<file path="config.mk">
export PLATFORM = asap7
export DESIGN_NAME = pos_data_distributor_seq
export DESIGN_NICKNAME = d
export VERILOG_FILES = /design/src/rtl/pos_data_distributor_seq.sv
export SDC_FILE = /design/constraint.sdc
export NUM_CORES = 1
export LEC_CHECK = 0
export CELL_PAD_IN_SITES_DETAIL_PLACEMENT = 2
export CELL_PAD_IN_SITES_GLOBAL_PLACEMENT = 2
export CORE_UTILIZATION = 30
export CORNER = BC
export CTS_CLUSTER_DIAMETER = 20
export DETAILED_ROUTE_END_ITERATION = 6
export DONT_BUFFER_PORTS = 1
export GPL_TIMING_DRIVEN = 1
export HOLD_SLACK_MARGIN = 6.0
export MAX_ROUTING_LAYER = M5
export PLACE_DENSITY = 0.65
export SYNTH_ARGS = -nofsm -noshare
export SYNTH_HDL_FRONTEND = slang
export SYNTH_SLANG_ARGS = --single-unit
</file>
<file path="constraint.sdc">
# times in ps, capacitances in fF
create_clock -name clk -period 300 [get_ports clk]
set_input_delay 45 -clock clk [delete_from_list [all_inputs] [get_ports clk]]
set_output_delay 45 -clock clk [all_outputs]
set_load 2 [all_outputs]
</file>
<file path="src/rtl/pos_data_distributor_seq.sv">
// Home-cell position reader: sweeps every home particle once per phase, absorbs back pressure in a 2-entry skid buffer.
// Build macro PDD_EMPTY_SLOT_FILTER_EN: all-zero RAM records are treated as empty slots and carry no pair flags.
module pos_data_distributor_seq #(
  parameter int OFFSET_WIDTH                      = 29,
  parameter int CELL_ID_WIDTH                     = 3,
  parameter int DATA_WIDTH                        = OFFSET_WIDTH + CELL_ID_WIDTH,
  parameter logic [CELL_ID_WIDTH-1:0] HOME_CELL_ID = 3'b010,
  parameter int NUM_NEIGHBOR_CELLS                = 13,
  parameter int NUM_FILTER                        = 7,
  parameter int NUM_PHASES                        = 2,
  parameter int PARTICLE_ID_WIDTH                 = 7
) (
  input  logic                                              clk,
  input  logic                                              rst,
  input  logic                                              start,
  input  logic [PARTICLE_ID_WIDTH:0]                        num_particles,
  output logic                                              rd_en,
  output logic [PARTICLE_ID_WIDTH-1:0]                      rd_addr,
  input  logic [3*OFFSET_WIDTH-1:0]                         rd_nb_position,
  input  logic [NUM_NEIGHBOR_CELLS:0]                       broadcast_done,
  input  logic                                              ref_not_read_yet,
  input  logic [NUM_FILTER-1:0]                             ref_valid,
  input  logic                                              pause_reading,
  output logic                                              out_valid,
  output logic [3*DATA_WIDTH-1:0]                           assembled_position,
  output logic [NUM_FILTER-1:0]                             pair_valid,
  output logic [PARTICLE_ID_WIDTH-1:0]                      out_particle_id,
  output logic [((NUM_PHASES > 1) ? $clog2(NUM_PHASES) : 1)-1:0] out_phase,
  output logic                                              busy,
  output logic                                              done
);

  localparam int PHW  = (NUM_PHASES > 1) ? $clog2(NUM_PHASES) : 1;
  localparam int PIW  = PARTICLE_ID_WIDTH;
  localparam int POSW = 3*DATA_WIDTH;
  localparam int ENTW = POSW + NUM_FILTER + PIW + PHW;
  localparam logic [PHW-1:0] LAST_PHASE = PHW'(NUM_PHASES - 1);

  localparam logic [1:0] ST_IDLE  = 2'd0;
  localparam logic [1:0] ST_READ  = 2'd1;
  localparam logic [1:0] ST_DRAIN = 2'd2;

  // Slot s = phase*NUM_FILTER+f; slots past the last neighbour cell never pair, home slot skips self-pair.
  function automatic logic [NUM_FILTER-1:0] calc_pair_valid(
    input logic [PHW-1:0]              phase,
    input logic [NUM_NEIGHBOR_CELLS:0] bd,
    input logic [NUM_FILTER-1:0]       rv,
    input logic                        ref_pending
  );
    logic [NUM_FILTER-1:0]       flags;
    logic [NUM_NEIGHBOR_CELLS:0] bd_sh;
    int                          slot;
    flags = '0;
    for (int f = 0; f < NUM_FILTER; f++) begin
      slot  = int'(phase) * NUM_FILTER + f;
      bd_sh = bd >> slot;
      if (slot <= NUM_NEIGHBOR_CELLS) flags[f] = ~bd_sh[0] & rv[f];
      else                            flags[f] = 1'b0;
    end
    if (phase == PHW'(0)) flags[0] = flags[0] & ~ref_pending;
    else                  flags[0] = flags[0];
    return flags;
  endfunction

  logic [1:0]            r_state;
  logic [PIW-1:0]        r_addr;
  logic [PIW-1:0]        r_last_addr;
  logic [PHW-1:0]        r_phase;
  logic                  r_busy;
  logic                  r_done;
  logic                  r_inflight;
  logic [PIW-1:0]        r_fl_id;
  logic [PHW-1:0]        r_fl_phase;
  logic [ENTW-1:0]       r_out;
  logic                  r_out_valid;
  logic [ENTW-1:0]       r_skid0;
  logic [ENTW-1:0]       r_skid1;
  logic [1:0]            r_skid_cnt;

  logic [1:0]            w_occ;
  logic                  w_rd;
  logic                  w_xfer;
  logic                  w_to_out;
  logic                  w_push;
  logic                  w_pop;
  logic [POSW-1:0]       w_pos;
  logic [NUM_FILTER-1:0] w_flags_raw;
  logic [NUM_FILTER-1:0] w_flags;
  logic [ENTW-1:0]       w_new;

  // Two credits shared between skid slots and the read in flight.
  assign w_occ    = r_skid_cnt + {1'b0, r_inflight};
  assign w_rd     = (r_state == ST_READ) && (w_occ < 2'd2);
  assign w_xfer   = r_out_valid & ~pause_reading;
  assign w_to_out = r_inflight && (!r_out_valid || w_xfer) && (r_skid_cnt == 2'd0);
  assign w_push   = r_inflight && !w_to_out;
  assign w_pop    = w_xfer && (r_skid_cnt != 2'd0);

  assign w_pos = {HOME_CELL_ID, rd_nb_position[3*OFFSET_WIDTH-1 -: OFFSET_WIDTH],
                  HOME_CELL_ID, rd_nb_position[2*OFFSET_WIDTH-1 -: OFFSET_WIDTH],
                  HOME_CELL_ID, rd_nb_position[OFFSET_WIDTH-1:0]};
  assign w_flags_raw = calc_pair_valid(r_fl_phase, broadcast_done, ref_valid, ref_not_read_yet);

  // Final pair flags for the record returning this cycle.
  always_comb begin
`ifdef PDD_EMPTY_SLOT_FILTER_EN
    if (rd_nb_position == {(3*OFFSET_WIDTH){1'b0}}) w_flags = {NUM_FILTER{1'b0}};
    else                                             w_flags = w_flags_raw;
`else
    w_flags = w_flags_raw;
`endif
  end

  assign w_new = {w_pos, w_flags, r_fl_id, r_fl_phase};

  // Sweep sequencer: address/phase counters, busy and done.
  always_ff @(posedge clk) begin
    if (rst) begin
      r_state     <= ST_IDLE;
      r_addr      <= PIW'(0);
      r_last_addr <= PIW'(0);
      r_phase     <= PHW'(0);
      r_busy      <= 1'b0;
      r_done      <= 1'b0;
    end else begin
      r_done <= 1'b0;
      case (r_state)
        ST_IDLE: begin
          if (start) begin
            if (num_particles == (PIW+1)'(0)) begin
              r_done <= 1'b1;
            end else begin
              r_state     <= ST_READ;
              r_busy      <= 1'b1;
              r_addr      <= PIW'(0);
              r_phase     <= PHW'(0);
              r_last_addr <= num_particles[PIW-1:0] - PIW'(1);
            end
          end
        end
        ST_READ: begin
          if (w_rd) begin
            if (r_addr == r_last_addr) begin
              r_addr <= PIW'(0);
              if (r_phase == LAST_PHASE) r_state <= ST_DRAIN;
              else                       r_phase <= r_phase + PHW'(1);
            end else begin
              r_addr <= r_addr + PIW'(1);
            end
          end
        end
        ST_DRAIN: begin
          if (w_xfer && (r_skid_cnt == 2'd0) && !r_inflight) begin
            r_state <= ST_IDLE;
            r_busy  <= 1'b0;
            r_done  <= 1'b1;
          end
        end
        default: begin
          r_state <= ST_IDLE;
          r_busy  <= 1'b0;
        end
      endcase
    end
  end

  // Tag of the read in flight, so the returning record knows its address and phase.
  always_ff @(posedge clk) begin
    if (rst) begin
      r_inflight <= 1'b0;
      r_fl_id    <= PIW'(0);
      r_fl_phase <= PHW'(0);
    end else begin
      r_inflight <= w_rd;
      r_fl_id    <= r_addr;
      r_fl_phase <= r_phase;
    end
  end

  // Output register and skid buffer: returns always land; a transfer reloads from the skid head first.
  always_ff @(posedge clk) begin
    if (rst) begin
      r_out       <= ENTW'(0);
      r_out_valid <= 1'b0;
      r_skid0     <= ENTW'(0);
      r_skid1     <= ENTW'(0);
      r_skid_cnt  <= 2'd0;
    end else begin
      if (w_to_out) begin
        r_out       <= w_new;
        r_out_valid <= 1'b1;
      end else if (w_pop) begin
        r_out       <= r_skid0;
        r_out_valid <= 1'b1;
      end else if (w_xfer) begin
        r_out_valid <= 1'b0;
      end
      case ({w_push, w_pop})
        2'b10: begin
          if (r_skid_cnt == 2'd0) r_skid0 <= w_new;
          else                    r_skid1 <= w_new;
          r_skid_cnt <= r_skid_cnt + 2'd1;
        end
        2'b01: begin
          r_skid0    <= r_skid1;
          r_skid_cnt <= r_skid_cnt - 2'd1;
        end
        2'b11: begin
          if (r_skid_cnt == 2'd1) begin
            r_skid0 <= w_new;
          end else begin
            r_skid0 <= r_skid1;
            r_skid1 <= w_new;
          end
        end
        default: ;
      endcase
    end
  end

  assign rd_en              = w_rd;
  assign rd_addr            = r_addr;
  assign out_valid          = r_out_valid;
  assign assembled_position = r_out[ENTW-1 -: POSW];
  assign pair_valid         = r_out[PHW+PIW +: NUM_FILTER];
  assign out_particle_id    = r_out[PHW +: PIW];
  assign out_phase          = r_out[PHW-1:0];
  assign busy               = r_busy;
  assign done               = r_done;

endmodule

</file>
==> impl_metrics.ini <==
[outcome]
outcome = finished, final reports clean

[setup_path]
cp_slowest_cell = DFFHQNx1
cpLargestDelayFamily = flip-flops
worstSetupEndpointType = output port
cp.arrival_ps = 210
crit_path_max_incr_delay_ps = 55
crit_chain = BUFx3, NOR3x1, OA211x2
r2r_start = r_skid_cnt[0]$_SDFFE_PP0P_
crit_fanout = 10
crit_buf_inv = 1
ff2ff_path_depth = 7
r2r_slack_ps = 54
required_ps = 255
critPathKind = reg2out
regToRegEndpoint = r_skid0[27]$_SDFFE_PP0P_
startpoint_type = flip-flop

[die]
die_area_um2 = 846
start_util_pct = 30.5
die_w_um = 29.1
std_cell_rows = 99
pin_count = 243
die_h_um = 29.1
core-area_um2 = 722

[yosys]
ys_seq_area_share_pct = 45.1
synthCells = 1592
synth_top_cell_area_share_pct = 45.1
synth_warnings = 1
ys.flop_type = DFFHQNx1
synth.avg_cell_area_um2 = 0.138
syn-cell-area_um2 = 220
ys_types = 39
synth.largest_area_cell = DFFHQNx1
synthArstFlopShare_pct = 0
ys_seq_elements = 340
yosys-top-cells-count = 340 x DFFHQNx1, 234 x INVx1, 127 x OA211x2, 125 x NAND2x1, 114 x NOR2x1
synth_area_leaders = DFFHQNx1 45%, AO221x1 6.8%, OA211x2 6.7%
yosysMostFrequentCell = DFFHQNx1

[power_and_ir_drop]
leakagePower_nw = 157
ir_drop_mv = 7.52
p_per_area_nw_per_um2 = 14200

[cells_and_area]
nFillCells = 4105
area_growth_pct = 19.9
drive_above_1_share_pct = 40.3
antenna_cells = 0
instances_no_fill = 2222
design_area_um2 = 264
nets = 2081

[clock_network]
clkTransAtPathRegs_ps = 14
postCtsSetupRepairBufs = 0
clockRootBuffer = BUFx8
cts_tree = done
cts_buffers = 20
clock_path_buffers = 3
h-tree-depth = 1
clk_latency_ps = 70
clock_sinks = 340
cts.repair.resized = 0

[timing]
slew_viol_final = 0
setup_viol = 0
rsz0062_at_grt = no
slew_headroom_pct = 33.4
hold_viol = 0
finalSetupTns_ps = 0
period_minus_slack_ps = 255
fin_ws_ps = 44.7
fmax_ghz = 3.92
final.period_utilization_pct = 85.1
tightest_slew_ps = 213
skew_ps = 6.34
timing.hold.ws_ps = 9.00

[grt]
grt.overflow.total = 0
grt_pass1_wl_um = 9040
grt_max_degree = 95
grt_usage_pct = 10.7
grt_pass1_vias = 16100

[placed_design]
port_buffers = 0
dpl_cell_area_um2 = 221
post-place-ws_ps = 56.9
place_congestion = 0.572
dpl.hpwl_um = 3570
place_inst = 1742

[worst_hold_path]
worstHoldStart = pause_reading
min_to = r_out[77]$_SDFFE_PP0P_
hold_class = in2reg
holdPathStages = 3

[drt]
routed_wl_um = 6100
viasPerCell = 7.27
drt_iter0_drc = 253
drt-pass1-iter-count = 4
ant_nets = 0
wl_per_cell_um = 2.75
vias = 16200
drcViolationCount = 0

[flow_run]
drv_cap = 0
[logic make-up (layout without fill, tap and decap cells)]
family / Yosys count / count (layout) / share of synthesized area (%)
AO/OA/AOI/OAI: 571 / 571 / 32.4
buffers and inverters: 382 / 759 / 9.97
flip-flops: 340 / 340 / 45.1
AND/OR/NAND/NOR: 286 / 286 / 11.6
XOR/XNOR: 12 / 12 / 0.875
other: 1 / 6 / 0.0199
[placed cells by master, fill, tap and decap left out, drive strengths merged, types with 4 or more instances in the layout]
| cell type | n |
|---|---|
| AND2 | 8 |
| AND3 | 11 |
| AO21 | 7 |
| AO221 | 102 |
| AO32 | 7 |
| AOI21 | 101 |
| AOI211 | 10 |
| BUF | 519 |
| DFFHQN | 340 |
| INV | 238 |
| NAND2 | 127 |
| NOR2 | 114 |
| OA21 | 110 |
| OA211 | 127 |
| OAI21 | 8 |
| OAI22 | 96 |
| OR2 | 6 |
| OR3 | 7 |
| OR4 | 6 |
| TIELO | 6 |
| XNOR2 | 4 |
| XOR2 | 8 |
[worst min-delay path, delay by kind of cell]
family,cells,cell delay [ps]
AO/OA/AOI/OAI,2,34
buffers and inverters,1,8
[per-layer routing]
| layer | GRT usage [%] | share of wire, % | wire, um |
|---|---|---|---|
| M3 | 17.2 | 50 | 3050 |
| M7 | - | 0 | 0 |
| M5 | 1.86 | 3.0 | 180 |
| M4 | 1.59 | 5.3 | 324 |
| M6 | - | 0 | 0 |
| M2 | 19.1 | 42 | 2550 |
[through the flow]
| stage | total power, mW | utilization (%) |
|---|---|---|
| after global placement | 2.12 | 30.6 |
| after global routing | 3.84 | 36.5 |
| after floorplan | 2.11 | - |
| after CTS | 3.75 | 35.7 |
| final | 3.75 | 36.5 |
| after detailed placement | 2.13 | 30.6 |
[report_power, final]
| group | internal (mW) | switching, mW | total, mW |
|---|---|---|---|
| combinational | 0.187 | 0.208 | 0.395 |
| sequential | 1.76 | 0.0312 | 1.79 |
| clock | 0.903 | 0.663 | 1.57 |
[how the worst max path moves through the flow]
stage	slack (ps)	end	cells after the start	from
final	45	rd_en	3	r_inflight$_SDFF_PP0_
after global routing	34	rd_en	3	r_inflight$_SDFF_PP0_
after CTS	40	rd_en	3	r_inflight$_SDFF_PP0_
after detailed placement	57	r_skid1[94]$_SDFFE_PP0P_	3	rst
after global placement	56	r_skid1[41]$_SDFFE_PP0P_	3	rst
after floorplan	91	r_skid1[58]$_SDFFE_PP0P_	9	pause_reading
[area by class of cell]
class	count	area, um^2	share of cell area (%)
clock inverters	5	0.889	0.337
flip-flops and latches	340	99.1	37.6
multi-input cells	869	98.9	37.5
inverters	235	10.3	3.92
well taps	248	7.23	2.74
clock buffers	31	9.33	3.54
tie cells	6	0.262	0.0995
repair buffers	488	37.6	14.3
[timing repair]
action / 4_1_cts / 5_1_grt
endpoints found under the hold margin: 294 / 57
endpoints found under the setup margin: 0 / 0
hold buffers: 357 / 87
[state kept, by name, indices dropped and copies added, names as in the netlist, 2 cells and up]
signal / cells
r_skid_cnt: 2
r_skid1: 103
r_fl_id: 7
r_last_addr: 7
r_out: 103
rd_addr: 7
r_skid0: 103
r_state: 2
(Power assumes the default switching activity.)
